$ cat src/rtl/wksg_event_logger.sv
// Event logger for the wksg sx/sy pair: registers the pair, detects changes and queues
// each change (new code + timestamp) in a small FIFO drained over valid/ready.
module wksg_event_logger #(
  parameter int DEPTH = 4,
  parameter int TS_W  = 8,
  parameter int CNT_W = 8
) (
  input  logic                     clk,
  input  logic                     rst_n,
  input  logic                     sx,
  input  logic                     sy,
  input  logic                     clr,
  input  logic                     ev_ready,
  output logic                     ev_valid,
  output logic [1:0]               ev_code,
  output logic [TS_W-1:0]          ev_ts,
  output logic [$clog2(DEPTH):0]   level,
  output logic                     overflow,
  output logic [CNT_W-1:0]         drop_cnt,
  output logic                     illegal
);

  localparam int AW = $clog2(DEPTH);
  localparam int LW = AW + 1;

  logic [1:0]      s_r;
  logic [1:0]      prev_r;
  logic [TS_W-1:0] ts_r;
  logic [1:0]      code_mem_r [DEPTH];
  logic [TS_W-1:0] ts_mem_r   [DEPTH];
  logic [AW-1:0]   wr_ptr_r;
  logic [AW-1:0]   rd_ptr_r;
  logic [LW-1:0]   level_r;
  logic            overflow_r;
  logic [CNT_W-1:0] drop_cnt_r;
  logic            illegal_r;

  logic change_s;
  logic pop_s;
  logic full_s;
  logic wr_en_s;
  logic drop_s;

  // Push/pop decisions; a full FIFO still accepts a push when the head pops on the same edge.
  always_comb begin
    change_s = 1'b0;
    pop_s    = 1'b0;
    full_s   = 1'b0;
    wr_en_s  = 1'b0;
    drop_s   = 1'b0;
    change_s = (s_r != prev_r);
    pop_s    = (level_r != {LW{1'b0}}) && ev_ready;
    full_s   = (level_r == LW'(DEPTH));
    wr_en_s  = change_s && (!full_s || pop_s);
    drop_s   = change_s && full_s && !pop_s;
  end

  // Sampling pipeline, timestamp, FIFO storage/pointers and sticky status.
  always_ff @(posedge clk or negedge rst_n) begin
    if (!rst_n) begin
      s_r        <= 2'b00;
      prev_r     <= 2'b00;
      ts_r       <= {TS_W{1'b0}};
      wr_ptr_r   <= {AW{1'b0}};
      rd_ptr_r   <= {AW{1'b0}};
      level_r    <= {LW{1'b0}};
      overflow_r <= 1'b0;
      drop_cnt_r <= {CNT_W{1'b0}};
      illegal_r  <= 1'b0;
      for (int i = 0; i < DEPTH; i++) begin
        code_mem_r[i] <= 2'b00;
        ts_mem_r[i]   <= {TS_W{1'b0}};
      end
    end else if (clr) begin
      // A change pending in this cycle is discarded by resyncing prev to s.
      s_r        <= {sx, sy};
      prev_r     <= s_r;
      ts_r       <= {TS_W{1'b0}};
      wr_ptr_r   <= {AW{1'b0}};
      rd_ptr_r   <= {AW{1'b0}};
      level_r    <= {LW{1'b0}};
      overflow_r <= 1'b0;
      drop_cnt_r <= {CNT_W{1'b0}};
      illegal_r  <= 1'b0;
    end else begin
      s_r    <= {sx, sy};
      prev_r <= s_r;
      ts_r   <= ts_r + TS_W'(1);
      if (s_r == 2'b11) begin
        illegal_r <= 1'b1;
      end
      if (wr_en_s) begin
        code_mem_r[wr_ptr_r] <= s_r;
        ts_mem_r[wr_ptr_r]   <= ts_r;
        wr_ptr_r             <= wr_ptr_r + AW'(1);
      end
      if (pop_s) begin
        rd_ptr_r <= rd_ptr_r + AW'(1);
      end
      case ({wr_en_s, pop_s})
        2'b10:   level_r <= level_r + LW'(1);
        2'b01:   level_r <= level_r - LW'(1);
        default: level_r <= level_r;
      endcase
      if (drop_s) begin
        overflow_r <= 1'b1;
        if (drop_cnt_r != {CNT_W{1'b1}}) begin
          drop_cnt_r <= drop_cnt_r + CNT_W'(1);
        end
      end
    end
  end

  assign ev_valid = (level_r != {LW{1'b0}});
  assign ev_code  = code_mem_r[rd_ptr_r];
  assign ev_ts    = ts_mem_r[rd_ptr_r];
  assign level    = level_r;
  assign overflow = overflow_r;
  assign drop_cnt = drop_cnt_r;
  assign illegal  = illegal_r;

endmodule

$ cat config.mk
export PLATFORM = asap7
export DESIGN_NAME = wksg_event_logger
export DESIGN_NICKNAME = d
export VERILOG_FILES = /design/src/rtl/wksg_event_logger.sv
export SDC_FILE = /design/constraint.sdc
export NUM_CORES = 1
export LEC_CHECK = 0
export ABC_CLOCK_PERIOD_IN_PS = 250
export BUFFER_PORTS_ARGS = -buffer_cell BUFx2_ASAP7_75t_R
export CORE_ASPECT_RATIO = 0.6
export CORE_MARGIN = 1.5
export CORE_UTILIZATION = 50
export CORNER = TC
export CTS_CLUSTER_DIAMETER = 20
export DETAILED_ROUTE_END_ITERATION = 10
export PLACE_DENSITY = 0.82
export SLEW_MARGIN = 15
export SYNTH_ARGS = -nofsm -noshare
export SYNTH_HDL_FRONTEND = slang
export SYNTH_SLANG_ARGS = --single-unit
$ cat constraint.sdc
# times in ps, capacitances in fF
create_clock -name clk -period 250 [get_ports clk]
set_input_delay 50 -clock clk [delete_from_list [all_inputs] [get_ports clk]]
set_output_delay 50 -clock clk [all_outputs]
set_load 0.5 [all_outputs]
$ cat asap7_excerpts/config.mk
# Excerpt of asap7/config.mk
# A value set with ?= is a default, which the design's own settings replace.
export DONT_USE_CELLS          = *x1p*_ASAP7* *xp*_ASAP7*
export DONT_USE_CELLS          += SDF* ICG*
export IO_PLACER_H             ?= M4
export IO_PLACER_V             ?= M5
export PLACE_DENSITY ?= 0.60
export MIN_ROUTING_LAYER       ?= M2
export MIN_CLK_ROUTING_LAYER   ?= M4
export MAX_ROUTING_LAYER       ?= M7
$ cat asap7_excerpts/tech.lef
# Excerpt of asap7/lef/asap7_tech_1x_201209.lef
LAYER M1
  TYPE ROUTING ;
  DIRECTION VERTICAL ;
  PITCH 0.036 ;
  WIDTH 0.018 ;
END M1
LAYER M2
  TYPE ROUTING ;
  DIRECTION HORIZONTAL ;
  WIDTH 0.018 ;
  PITCH 0.045 0.036 ;
END M2
LAYER M3
  TYPE ROUTING ;
  DIRECTION VERTICAL ;
  PITCH 0.036 ;
  WIDTH 0.018 ;
END M3
LAYER M4
  TYPE ROUTING ;
  DIRECTION HORIZONTAL ;
  PITCH 0.048 ;
  WIDTH 0.024 ;
END M4
LAYER M5
  TYPE ROUTING ;
  DIRECTION VERTICAL ;
  PITCH 0.048 ;
  WIDTH 0.024 ;
END M5
LAYER M6
  TYPE ROUTING ;
  DIRECTION HORIZONTAL ;
  PITCH 0.064 ;
  WIDTH 0.032 ;
END M6
LAYER M7
  TYPE ROUTING ;
  DIRECTION VERTICAL ;
  PITCH 0.064 ;
  WIDTH 0.032 ;
  TYPE ROUTING ;
  DIRECTION VERTICAL ;
END M7
# Excerpt of asap7/lef/asap7sc7p5t_28_R_1x_220121a.lef
SITE asap7sc7p5t
  CLASS CORE ;
  SIZE 0.054 BY 0.270 ;
END asap7sc7p5t
$ cat asap7_excerpts/setRC.tcl
# Excerpt of asap7/setRC.tcl
# Resistance in kohm and capacitance in fF, per um of wire. Final timing uses extracted values instead.
set_layer_rc -layer M2 -resistance 4.62311E-02 -capacitance 1.84542E-01
set_layer_rc -layer M3 -resistance 3.63251E-02 -capacitance 1.53955E-01
set_layer_rc -layer M4 -resistance 2.03083E-02 -capacitance 1.89434E-01
set_layer_rc -layer M5 -resistance 1.93005E-02 -capacitance 1.71593E-01
set_layer_rc -layer M6 -resistance 1.18619E-02 -capacitance 1.76146E-01
set_layer_rc -layer M7 -resistance 1.25311E-02 -capacitance 1.47030E-01
set_wire_rc -signal -resistance 3.23151E-02 -capacitance 1.73323E-01
set_wire_rc -clock -resistance 5.13971E-02 -capacitance 1.44549E-01
$ cat asap7_excerpts/cells.lib
/* Excerpt of the cell library that the flow read, with its values unchanged. It holds, for a
   selection of cell families, the type with the most instances after synthesis of the first run. It
   also covers part of the worst setup path after synthesis of the first run. Some of that path's
   arcs have their delay table, in full. Where several tables fit an arc's edges, the slowest sets
   its delay; tables that set no delay on this path are left out. The other tables are samples, cut
   to their first index points. All files have the units and conditions of the first. Everything
   else is left out. */
/* asap7/lib/NLDM/asap7sc7p5t_AO_RVT_TT_nldm_211120.lib.gz */
library (asap7sc7p5t_AO_RVT_TT_nldm_211120) {
  delay_model : table_lookup;
  capacitive_load_unit (1,ff);
  leakage_power_unit : "1pW";
  time_unit : "1ps";
  voltage_unit : "1V";
  nom_temperature : 25;
  nom_voltage : 0.7;
  operating_conditions (PVT_0P7V_25C) {
    process : 1;
    temperature : 25;
    voltage : 0.7;
  }
  lu_table_template (delay_template_7x7_x1) {
    variable_1 : input_net_transition;
    variable_2 : total_output_net_capacitance;
  }
  power_lut_template (power_template_7x7_x1) {
    variable_1 : input_transition_time;
    variable_2 : total_output_net_capacitance;
  }
  cell (AO32x1_ASAP7_75t_R) {
    area : 0.11664;
    pin (Y) {
      direction : output;
      function : "(A1 * A2 * A3) + (B1 * B2)";
      timing () {
        related_pin : "B2";
        timing_sense : positive_unate;
        timing_type : combinational;
        when : "(A1 * A2 * !A3 * B1)";
        cell_fall (delay_template_7x7_x1) {
          index_1 ("5, 10, 20, 40, 80, 160, 320");
          index_2 ("0.72, 1.44, 2.88, 5.76, 11.52, 23.04, 46.08");
          values ( \
            "28.6414, 32.1138, 37.8189, 47.9293, 66.9643, 104.47, 179.219", \
            "30.1156, 33.5554, 39.3002, 49.4119, 68.4607, 105.965, 180.709", \
            "33.2229, 36.674, 42.4203, 52.5362, 71.5916, 109.096, 183.842", \
            "39.9461, 43.3726, 49.0534, 59.1734, 78.2181, 115.872, 190.66", \
            "50.4957, 54.0789, 59.9795, 70.2046, 89.2838, 126.811, 201.546", \
            "65.193, 69.0687, 75.1756, 85.5626, 104.737, 142.461, 217.266", \
            "85.2329, 89.6443, 96.2307, 106.996, 126.301, 163.885, 239.143" \
          );
        }
      }
    }
    pin (A1) {
      direction : input;
      capacitance : 0.502399;
    }
    pin (A2) {
      direction : input;
      capacitance : 0.416872;
    }
    pin (A3) {
      direction : input;
      capacitance : 0.465327;
    }
    pin (B1) {
      direction : input;
      capacitance : 0.443051;
    }
    pin (B2) {
      direction : input;
      capacitance : 0.401133;
    }
  }
  cell (AOI21x1_ASAP7_75t_R) {
    area : 0.11664;
    leakage_power () {
      value : 126.959;
    }
    pin (Y) {
      direction : output;
      function : "(!A1 * !B) + (!A2 * !B)";
      internal_power () {
        related_pin : "B";
        when : "(!A1 * !A2)";
        rise_power (power_template_7x7_x1) {
          index_1 ("5, 10, 20");
          index_2 ("0.36, 0.72, 1.44");
          values ( \
            "0.253657, 0.257604, 0.26242", \
            "0.247912, 0.252821, 0.257262", \
            "0.24765, 0.247589, 0.24913" \
          );
        }
      }
    }
    pin (A1) {
      direction : input;
      capacitance : 1.11252;
    }
    pin (A2) {
      direction : input;
      capacitance : 0.963289;
    }
    pin (B) {
      direction : input;
      capacitance : 1.13437;
    }
  }
}
/* asap7/lib/NLDM/asap7sc7p5t_INVBUF_RVT_TT_nldm_220122.lib.gz */
library (asap7sc7p5t_INVBUF_RVT_TT_nldm_211120) {
  cell (INVx1_ASAP7_75t_R) {
    area : 0.04374;
    leakage_power () {
      value : 51.1588;
    }
    pin (Y) {
      direction : output;
      function : "!A";
    }
    pin (A) {
      direction : input;
      capacitance : 0.619928;
    }
  }
}
/* asap7/lib/NLDM/asap7sc7p5t_OA_RVT_TT_nldm_211120.lib.gz */
library (asap7sc7p5t_OA_RVT_TT_nldm_211120) {
  cell (OA21x2_ASAP7_75t_R) {
    area : 0.10206;
    leakage_power () {
      value : 177.822;
    }
    pin (Y) {
      direction : output;
      function : "(A1 * B) + (A2 * B)";
    }
    pin (A1) {
      direction : input;
      capacitance : 0.554684;
    }
    pin (A2) {
      direction : input;
      capacitance : 0.584891;
    }
    pin (B) {
      direction : input;
      capacitance : 0.572654;
    }
  }
}
/* asap7/lib/NLDM/asap7sc7p5t_SEQ_RVT_TT_nldm_220123.lib */
library (asap7sc7p5t_SEQ_RVT_TT_nldm_220123) {
  lu_table_template (delay_template_7x7) {
    variable_1 : input_net_transition;
    variable_2 : total_output_net_capacitance;
  }
  power_lut_template (passive_power_template_7x1) {
    variable_1 : input_transition_time;
  }
  cell (DFFASRHQNx1_ASAP7_75t_R) {
    area : 0.37908;
    leakage_power () {
      value : 288.555;
    }
    pin (QN) {
      direction : output;
      function : "IQN";
      timing () {
        related_pin : "CLK";
        timing_sense : non_unate;
        timing_type : rising_edge;
        cell_fall (delay_template_7x7) {
          index_1 ("5, 10, 20, 40, 80, 160, 320");
          index_2 ("0.72, 1.44, 2.88, 5.76, 11.52, 23.04, 46.08");
          values ( \
            "52.3163, 58.133, 67.2161, 80.6453, 102.26, 141.037, 216.121", \
            "54.0278, 59.8579, 68.9454, 82.3745, 103.994, 142.767, 217.848", \
            "57.3852, 63.2169, 72.3062, 85.7377, 107.359, 146.133, 221.215", \
            "63.0432, 68.8819, 77.9739, 91.4094, 113.046, 151.79, 226.828", \
            "71.2421, 77.1001, 86.1947, 99.6339, 121.274, 160.028, 235.072", \
            "82.509, 88.3227, 97.4044, 110.844, 132.466, 171.227, 246.26", \
            "97.6352, 103.419, 112.47, 125.896, 147.549, 186.348, 261.403" \
          );
        }
      }
    }
    pin (CLK) {
      direction : input;
      capacitance : 0.462899;
      internal_power () {
        when : "(!D * !RESETN * !SETN * !QN)";
        rise_power (passive_power_template_7x1) {
          index_1 ("5, 10");
          values ( \
            "0.267014, 0.264108" \
          );
        }
      }
    }
    pin (D) {
      direction : input;
      capacitance : 0.561679;
    }
    pin (RESETN) {
      direction : input;
      capacitance : 0.73979;
    }
    pin (SETN) {
      direction : input;
      capacitance : 1.07945;
    }
    ff (IQN,IQNN) {
      clear : "!SETN";
      clocked_on : "CLK";
      next_state : "!D";
      preset : "!RESETN";
    }
  }
}
/* asap7/lib/NLDM/asap7sc7p5t_SIMPLE_RVT_TT_nldm_211120.lib.gz */
library (asap7sc7p5t_SIMPLE_RVT_TT_nldm_211120) {
  lu_table_template (delay_template_7x7_x1) {
    variable_1 : input_net_transition;
    variable_2 : total_output_net_capacitance;
  }
  cell (NAND2x1_ASAP7_75t_R) {
    area : 0.08748;
    leakage_power () {
      value : 91.2355;
    }
    pin (Y) {
      direction : output;
      function : "(!A) + (!B)";
    }
    pin (A) {
      direction : input;
      capacitance : 0.990183;
    }
    pin (B) {
      direction : input;
      capacitance : 0.990331;
    }
  }
  cell (XNOR2x1_ASAP7_75t_R) {
    area : 0.17496;
    pin (Y) {
      direction : output;
      function : "(A * B) + (!A * !B)";
      timing () {
        related_pin : "B";
        timing_sense : positive_unate;
        timing_type : combinational;
        when : "A";
        cell_fall (delay_template_7x7_x1) {
          index_1 ("5, 10, 20, 40, 80, 160, 320");
          index_2 ("0.72, 1.44, 2.88, 5.76, 11.52, 23.04, 46.08");
          values ( \
            "17.3507, 19.8004, 24.2503, 32.6754, 49.1452, 81.8777, 147.213", \
            "19.1761, 21.5968, 26.0556, 34.4887, 50.9703, 83.7253, 149.04", \
            "22.696, 25.1206, 29.5674, 38.0097, 54.4997, 87.2699, 152.594", \
            "28.4958, 30.9651, 35.5032, 43.9435, 60.4816, 93.2513, 158.608", \
            "36.5114, 39.0664, 43.6352, 52.0927, 68.6626, 101.473, 166.807", \
            "47.3347, 50.1134, 54.8961, 63.4127, 79.9219, 112.735, 178.112", \
            "62.1633, 65.3265, 70.4781, 79.2042, 95.6688, 128.389, 193.74" \
          );
        }
      }
    }
    pin (A) {
      direction : input;
      capacitance : 1.51956;
    }
    pin (B) {
      direction : input;
      capacitance : 1.51635;
    }
  }
}
# Use of the excerpt's cells after synthesis of the first run
[synth_cells_by_type]
columns = ["cell_type", "count", "area_um2"]
rows = [
  ["DFFASRHQNx1", 69, 26.157],
  ["AOI21x1", 32, 3.732],
  ["INVx1", 32, 1.400],
  ["NAND2x1", 30, 2.624],
  ["OA21x2", 28, 2.858],
  ["XNOR2x1", 2, 0.350],
  ["AO32x1", 1, 0.117],
  ["types not in the excerpt (28)", 167, 17.102],
  ["total", 361, 54.340],
]

# Slew, load and delay along the worst setup path after synthesis of the first run
# No wires, ideal clock.
[synth_launch]
path_kind = "reg-to-reg"
launch_clk_at_ps = 0.0
[synth_arcs]
columns = ["cell_type", "arc", "edge_in_out", "in_slew_ps", "fanout", "load_fF", "cell_delay_ps"]
rows = [
  ["DFFASRHQNx1", "CLK to QN", "rise to fall", 0.0, 6, 5.35, 77.0],
  ["XNOR2x1", "B to Y", "fall to fall", 53.8, 2, 2.11, 35.9],
  ["BUFx6f", "A to Y", "fall to fall", 26.1, 10, 7.11, 26.2],
  ["AO32x1", "B2 to Y", "fall to fall", 13.2, 2, 2.56, 39.0],
  ["BUFx3", "A to Y", "fall to fall", 23.7, 10, 5.55, 28.9],
  ["OA21x2", "A1 to Y", "fall to fall", 17.2, 1, 1.13, 26.2],
  ["AOI21x1", "B to Y", "fall to rise", 10.5, 1, 0.56, 11.3],
]
[synth_path_end]
t_arrival_ps = 244.5
required_ps = 222.8
path_slack_ps = -21.7

==> metrics.cfg, run 1 <==
[status]
status = finished with violations
violations = negative setup slack

[route]
vias = 4026
wl_per_cell_um = 2.05
drc = 0
wl_m3_um = 542
ant_nets = 0
wl_m4_um = 149
drtIter0Drc = 102
via_per_inst = 7.09
drt-total-wl_mm = 1.16
routedLengthm2_um = 439
firstDrtPassIters = 4

[critical_path]
worstPathRequired_ps = 200
path_max_fanout = 19
start_kind = flip-flop
path_class = reg -> out
startpoint = rd_ptr_r[0]
critPathCaptureType = output pin
crit_path_cell_trace = BUFx6f -> NAND2x1 -> OA211x2 -> AO21x1 -> BUFx2
cp.arrival_ps = 259
slowest_stage = DFFASRHQNx1
cp_top_family = flip-flops
reg2reg_from = s_r[0]
max_stage_delay_ps = 69
critical_path_buf_inv_count = 2

[floorplanning]
start_util = 0.516
io_pins = 30
core.rowCount = 29
die-area_um2 = 182
design.core.area_um2 = 105
die_h_um = 11.1
die_w_um = 16.5

[clock_network]
clkTransAtPathRegs_ps = 22
clockRootBuffer = BUFx4
tritoncts = built
cts-buffers-inserted = 9
clock-sinks = 69
ctsLongestPathBuffers = 2
cts.htree.levels = 3
clk_latency_ps = 63

[power]
peakVddDrop_mv = 4.71
p_comb_frac = 0.337
seqPwrFrac = 0.428
intPower_mw = 0.768
powerDensity_nw_per_um2 = 16600
power.switching_mw = 0.360
leakage_nw = 52.6
switching_share = 0.319
clockPowerShare = 0.235

[timing]
period_share = 1.23
hold_viol = 0
clock_skew_ps = 4.73
worstMarginPinSlew_ps = 80.9
slew_viol_final = 0
max_freq_mhz = 3240
rsz0062_at_grt = yes
timing.final.crit_period_ps = 309
slew_headroom = 0.747
fin_ws_ps = -58.5
fin_hold_ws_ps = 4.14
setup_violations = 28

[synthesis]
syn_area_um2 = 54.3
synthCells = 361
ys_ff_latch = 69
yosys_warnings = 1
avgSynthCellArea_um2 = 0.151
ys_seq_area_frac = 0.481
ys_types = 35

[run]
max-cap-violations = 0

[min_path]
min_from = sx
holdCritPathClass = in -> reg

[placed_design]
gp_congestion = 0.561
post-place-ws_ps = -5.77
post_dp_cell_area_um2 = 62.7
dp_hpwl_um = 840
portBuffers = 29

[finish]
area_growth_pct = 24.9
n_antenna_cell = 0
layout-drive-gt1-share = 0.384
fin_nets = 511
final_area_um2 = 67.9
finish.utilization = 0.645

[grt]
gr-total-overflow = 0
grt_use_total = 0.0768
grt_pass1_vias = 3389
grt_max_degree = 29
grt_pass1_wl_mm = 1.76

-- kinds of logic after synthesis --
group                  count (synthesis)  synth area share
AO/OA/AOI/OAI                        117             0.248
buffers and inverters                 63            0.0732
other                                  1          0.000805
XOR/XNOR                               6            0.0182
AND/OR/NAND/NOR                      105             0.178
flip-flops                            69             0.481
-- timing repair --
action | 4_1_cts | 5_1_grt
resized for setup | 13 | 12
pin swaps | 5 | 13
endpoints found under the hold margin | 16 | 1
gates cloned | 0 | 4
endpoints found under the setup margin | 35 | 59
hold buffers | 3 | 1
setup buffers | 8 | 10
-- cells in the mapped netlist --
library cell | instances | share of area
AND3x1 | 25 | 0.040
OAI21x1 | 13 | 0.028
AND3x2 | 2 | 0.0038
AND4x1 | 2 | 0.0038
AO32x1 | 1 | 0.0021
TIEHIx1 | 1 | 0.00080
NAND2x2 | 2 | 0.0054
BUFx2 | 21 | 0.028
BUFx4f | 2 | 0.0043
OR3x1 | 8 | 0.013
AND2x2 | 8 | 0.013
XNOR2x2 | 2 | 0.0059
OA211x2 | 16 | 0.034
INVx1 | 32 | 0.026
OR2x2 | 13 | 0.021
XOR2x2 | 2 | 0.0059
BUFx3 | 6 | 0.0097
AO211x2 | 1 | 0.0043
NOR2x1 | 6 | 0.0097
XNOR2x1 | 2 | 0.0064
AOI211x1 | 3 | 0.0097
NOR2x2 | 1 | 0.0027
AO221x1 | 1 | 0.0027
AOI22x1 | 1 | 0.0027
OR4x1 | 5 | 0.0094
OA21x2 | 28 | 0.053
AO21x1 | 17 | 0.027
NAND3x1 | 2 | 0.0059
AOI21x1 | 32 | 0.069
DFFASRHQNx1 | 69 | 0.48
BUFx6f | 2 | 0.0054
NAND2x1 | 30 | 0.048
AOI221x1 | 2 | 0.0075
AO31x2 | 2 | 0.0086
AND5x1 | 1 | 0.0021
-- cells in the final DEF (no fill, tap or decap), types with 3 or more instances in the layout --
master | Yosys | routed
BUFx6f | 2 | 13
AO21x1 | 17 | 17
OAI21x1 | 13 | 13
OR2x2 | 13 | 13
AND2x2 | 8 | 7
OR3x1 | 8 | 8
AND3x1 | 25 | 25
BUFx4 | 0 | 9
AOI21x1 | 32 | 32
BUFx10 | 0 | 4
OR4x1 | 5 | 4
NAND2x2 | 2 | 4
TIEHIx1 | 1 | 69
AOI211x1 | 3 | 3
NOR2x1 | 6 | 5
INVx1 | 32 | 29
BUFx3 | 6 | 53
BUFx2 | 21 | 26
BUFx4f | 2 | 3
NAND2x1 | 30 | 29
OA211x2 | 16 | 16
OA21x2 | 28 | 28
DFFASRHQNx1 | 69 | 69
NOR2x2 | 1 | 3
-- metal layers --
| metal | part of all wire | global-route usage |
|---|---|---|
| M2 | 0.38 | 0.195 |
| M3 | 0.47 | 0.137 |
| M4 | 0.13 | 0.0242 |
| M5 | 0.028 | 0.0217 |
| M6 | 0 | 0 |
| M7 | 0 | 0 |
-- through the flow --
stage                     total power [mW]  TNS [ps]  cells
after global placement               0.832     -1.35    526
after CTS                             1.12      -567    553
after detailed placement             0.842     -47.7    526
final                                 1.13      -625    568
after global routing                  1.16      -855    568
after floorplan                      0.755      -353    429
-- final timing paths --
check | to | slack (ps) | cells after the start
worst max-delay path | ev_code[1] | -59 | 5
worst min-delay path | s_r[1] | 4 | 2
worst max register to register | ts_mem_r[15] | -8 | 6
worst min register to register | ts_mem_r[19] | 58 | 1
max in group asynchronous | ts_mem_r[21] | 164 | 3
min in group asynchronous | code_mem_r[1] | 7 | 2
-- power groups by stage --
stage | Combinational (mW) | Sequential [mW] | Clock (mW)
after floorplan | 0.278 | 0.478 | 0
after global placement | 0.344 | 0.488 | 0
after detailed placement | 0.351 | 0.491 | 0
final | 0.380 | 0.483 | 0.265
after global routing | 0.398 | 0.487 | 0.276
after CTS | 0.367 | 0.482 | 0.265
-- sequential cells by signal, summed over array words and instances (netlist names) --
signal      flops
ts_mem_r       32
code_mem_r      8
drop_cnt        8
ts_r            8
level           3
prev_r          2
rd_ptr_r        2
s_r             2
wr_ptr_r        2
illegal         1
overflow        1
-- cell type report --
cell class	instances	area [um^2]
Timing Repair Buffer	94	8.70
Multi-Input combinational cell	230	24.8
Fill cell	528	37.4
Clock buffer	15	1.98
Sequential cell	69	26.2
Clock inverter	1	0.0729
Tap cell	58	1.69
Tie cell	69	3.02
Inverter	32	1.46
(Power assumes the default switching activity.)
==> run 2: changes to the inputs <==
Settings changed: SKIP_LAST_GASP from default to 1.
==> metrics.cfg, run 2 (synthesis gave the netlist of run 1 again) <==
[floorplanning]
die_h_um = 11.1
io_pins = 30
design.core.area_um2 = 105
die_w_um = 16.5
core.rowCount = 29
start_util = 0.516
die-area_um2 = 182

[clock_network]
clkTransAtPathRegs_ps = 22
clockRootBuffer = BUFx4
cts.htree.levels = 3
cts-buffers-inserted = 9
ctsLongestPathBuffers = 2
clock-sinks = 69
clk_latency_ps = 63
tritoncts = built

[route]
firstDrtPassIters = 4
vias = 4037
via_per_inst = 7.11
drc = 0
drtIter0Drc = 100
ant_nets = 0
drt-total-wl_mm = 1.16
wl_per_cell_um = 2.05

[min_path]
holdCritPathClass = in -> reg

[timing]
slew_headroom = 0.749
max_freq_mhz = 3220
hold_viol = 0
timing.final.crit_period_ps = 310
worstMarginPinSlew_ps = 80.4
clock_skew_ps = 4.54
rsz0062_at_grt = yes
period_share = 1.24
setup_violations = 28
fin_ws_ps = -60.2
slew_viol_final = 0

[critical_path]
start_kind = flip-flop
path_class = reg -> out
cp.arrival_ps = 260
critPathCaptureType = output pin
worstPathRequired_ps = 200
path_max_fanout = 19

[placed_design]
gp_congestion = 0.561
portBuffers = 29
post-place-ws_ps = -5.77
dp.cells = 526
dp_hpwl_um = 840

[grt]
grt_pass1_wl_mm = 1.76
grt_pass1_vias = 3381
grt_max_degree = 29
grt_use_total = 0.0767
gr-total-overflow = 0

[finish]
finish.utilization = 0.645
regMostFlops = ts_mem_r
fin_nets = 511
layout-drive-gt1-share = 0.384
n_antenna_cell = 0
fin_cells = 568
n_fill_cell = 527
largest_register_ffs = 32
layout_common_cells = DFFASRHQNx1, TIEHIx1, BUFx3
area_growth_pct = 25.0

[power]
peakVddDrop_mv = 4.70
powerDensity_nw_per_um2 = 16500
leakage_nw = 52.8

[run]
max-cap-violations = 0

[status]
violations = negative setup slack
status = finished with violations

-- run 2: final timing paths --
path	slack, ps	startpoint	cells after the start	to
worst max-delay path	-60	rd_ptr_r[0]	5	ev_code[0]
worst min-delay path	4	sx	2	s_r[1]
worst max register to register	-9	s_r[0]	6	ts_mem_r[15]
worst min register to register	58	ts_mem_r[19]	1	ts_mem_r[19]
max in group asynchronous	163	rst_n	3	ts_mem_r[21]
min in group asynchronous	7	rst_n	2	ts_mem_r[1]
-- run 2: final cells by class --
| cell class | instances | area (um^2) | share of cell area |
|---|---|---|---|
| flip-flops and latches | 69 | 26.2 | 0.385 |
| multi-input cells | 230 | 24.8 | 0.365 |
| repair buffers | 94 | 8.73 | 0.129 |
| tie cells | 69 | 3.02 | 0.0444 |
| clock buffers | 15 | 1.98 | 0.0292 |
| well taps | 58 | 1.69 | 0.0249 |
| inverters | 32 | 1.47 | 0.0217 |
| clock inverters | 1 | 0.0729 | 0.00107 |
-- run 2: what timing repair did --
item | CTS | global route
gates cloned | 0 | 4
hold buffers | 3 | 1
setup endpoints to repair | 35 | 59
hold endpoints to repair | 16 | 1
gates resized for setup | 5 | 17
setup buffers | 8 | 10
pin swaps | 5 | 12
-- run 2: power breakdown --
group          total, mW  internal (mW)  switching (mW)  leakage [nW]
Sequential         0.483          0.414          0.0687          11.7
Clock              0.264          0.150           0.114          2.69
Combinational      0.375          0.199           0.176          38.4
Total               1.12          0.763           0.359          52.8
-- run 2: metrics by stage --
stage	instance area (um^2)	hold slack (ps)	total power, mW	setup TNS [ps]
final	67.9	4.01	1.12	-637
after global routing	67.9	0.716	1.16	-858
after CTS	66.0	1.35	1.11	-576
after detailed placement	62.7	55.6	0.842	-47.7
after global placement	62.7	55.7	0.832	-1.35
after floorplan	57.4	28.8	0.755	-353
-- run 2: routing by layer --
layer	global-route usage	wire length, um
M2	0.195	433
M3	0.138	543
M4	0.0239	151
M5	0.0215	33
M6	0	0
M7	0	0
-- run 2: critical path: stages (launching register included) --
cell	delay, ps
DFFASRHQNx1	69
BUFx6f	31
NAND2x1	11
OA211x2	36
AO21x1	24
BUFx2	19
==> run 3: changes to the inputs <==
Settings changed: MAX_ROUTING_LAYER from default to M5, PLACE_DENSITY 0.82 to 0.81.
==> metrics.cfg, run 3 (synthesis gave the netlist of run 1 again) <==
[grt]
grt_max_degree = 36
grt_pass1_vias = 3489
use_m3 = 0.138
gr-total-overflow = 0
grt_pass1_wl_mm = 1.77
gr-usage-m2 = 0.192
busiest_layer = M2
grt_use_m4 = 0.0290
grt_use_total = 0.100

[timing]
rsz0062_at_grt = yes
tns_ps = -695
slew_headroom = 0.685
fin_ws_ps = -63.5
slew_viol_final = 0
setup_violations = 38
hold_viol = 0
max_freq_mhz = 3190
clock_skew_ps = 5.17
timing.final.crit_period_ps = 313
period_share = 1.25
worstMarginPinSlew_ps = 101

[critical_path]
startpoint = rd_ptr_r[0]
worstPathRequired_ps = 200
critPathCaptureType = output pin
reg2reg_from = s_r[0]
cp.arrival_ps = 263
path_class = reg -> out
start_kind = flip-flop
path_max_fanout = 5

[power]
p_comb_frac = 0.340
intPower_mw = 0.753
switching_share = 0.329
powerDensity_nw_per_um2 = 16600
power.switching_mw = 0.370
clockPowerShare = 0.230
leakage_nw = 52.2
seqPwrFrac = 0.429
peakVddDrop_mv = 5.53
power_mw = 1.12

[finish]
area_growth_pct = 24.2
layout-drive-gt1-share = 0.381
largest_register_ffs = 32
fin_cells = 567
final_area_um2 = 67.5
multi_input_area_um2 = 24.5
n_antenna_cell = 0
layout_common_cells = DFFASRHQNx1, TIEHIx1, BUFx3
seqCellArea_um2 = 26.2
regMostFlops = ts_mem_r
n_fill_cell = 546
fin_nets = 510

[clock_network]
tritoncts = built
cts-buffers-inserted = 9
clockRootBuffer = BUFx4
ctsLongestPathBuffers = 2
clkTransAtPathRegs_ps = 24
clock-sinks = 69
cts.htree.levels = 3
clk_latency_ps = 65

[floorplanning]
die-area_um2 = 182
core.rowCount = 29
die_h_um = 11.1
start_util = 0.516
io_pins = 30
design.core.area_um2 = 105
die_w_um = 16.5

[route]
drtIter0Drc = 65
drc = 0
wl_per_cell_um = 2.04
drt-total-wl_mm = 1.16
ant_nets = 0
via_per_inst = 7.13
vias = 4043
firstDrtPassIters = 3

[placed_design]
gp_congestion = 0.622
dp_hpwl_um = 822
post_dp_cell_area_um2 = 62.7
post-place-ws_ps = -6.91
dp.cells = 526
portBuffers = 29

[min_path]
holdCritPathClass = in -> async

[run]
max-cap-violations = 0

[status]
violations = negative setup slack
status = finished with violations

## run 3: cell types whose count changed in the layout (fill, tap and decap cells not counted)
cell,before,now
NOR2x2,3,1
AO32x2,0,1
AND2x2,7,8
NAND2x1,29,30
BUFx4f,3,1
NAND2x2,4,3
BUFx2,32,34
INVx5,0,2
BUFx6f,15,14
AO32x1,1,0
NOR2x1,5,6
AND2x4,1,0
BUFx3,45,44
## run 3: worst max-delay path: stages (launching register included)
cell and delay (ps):
DFFASRHQNx1 61, BUFx6f 23, BUFx10 23, NAND2x1 10, OA211x2 37, AO21x1 24
BUFx2 19
## run 3: timing repair
action	in CTS	in global routing
hold buffers	4	1
setup buffers	10	4
pin swaps	7	10
cloned	2	5
setup endpoints to repair	41	48
hold endpoints to repair	21	1
gates resized for setup	11	10
## run 3: power groups by stage
stage | clock network (mW) | logic [mW] | registers, mW
after floorplan | 0 | 0.278 | 0.478
after global placement | 0 | 0.344 | 0.487
after detailed placement | 0 | 0.350 | 0.490
after CTS | 0.259 | 0.367 | 0.481
after global routing | 0.269 | 0.401 | 0.485
final | 0.259 | 0.382 | 0.482
## run 3: worst paths after layout
kind / to / slack [ps] / cells past startpoint
min in group clk: wr_ptr_r[1] / 14 / 3
min: level[1] / 9 / 2
max reg2reg: drop_cnt[3] / -8 / 6
min reg2reg: ts_mem_r[20] / 56 / 1
max in group asynchronous: ts_mem_r[6] / 152 / 3
max: ev_ts[1] / -63 / 6
## run 3: final cells by class
class,instances,share of cell area
well taps,58,0.0251
multi-input cells,229,0.363
clock inverters,3,0.00411
repair buffers,94,0.129
clock buffers,13,0.0253
inverters,32,0.0218
flip-flops and latches,69,0.388
tie cells,69,0.0447
## run 3: per-stage QoR
stage	hold WS, ps	util
after floorplan	28.8	-
after global placement	55.5	0.595
after detailed placement	55.5	0.595
after CTS	0.896	0.630
after global routing	9.54	0.641
final	8.62	0.641
## run 3: routing by layer
layer / wire length [um] / vias up
M4: 155 / 41
M6: 0 / 0
M5: 31 / 0
M2: 441 / 2233
M3: 526 / 332
M1: - / 1437
M7: 0 / -
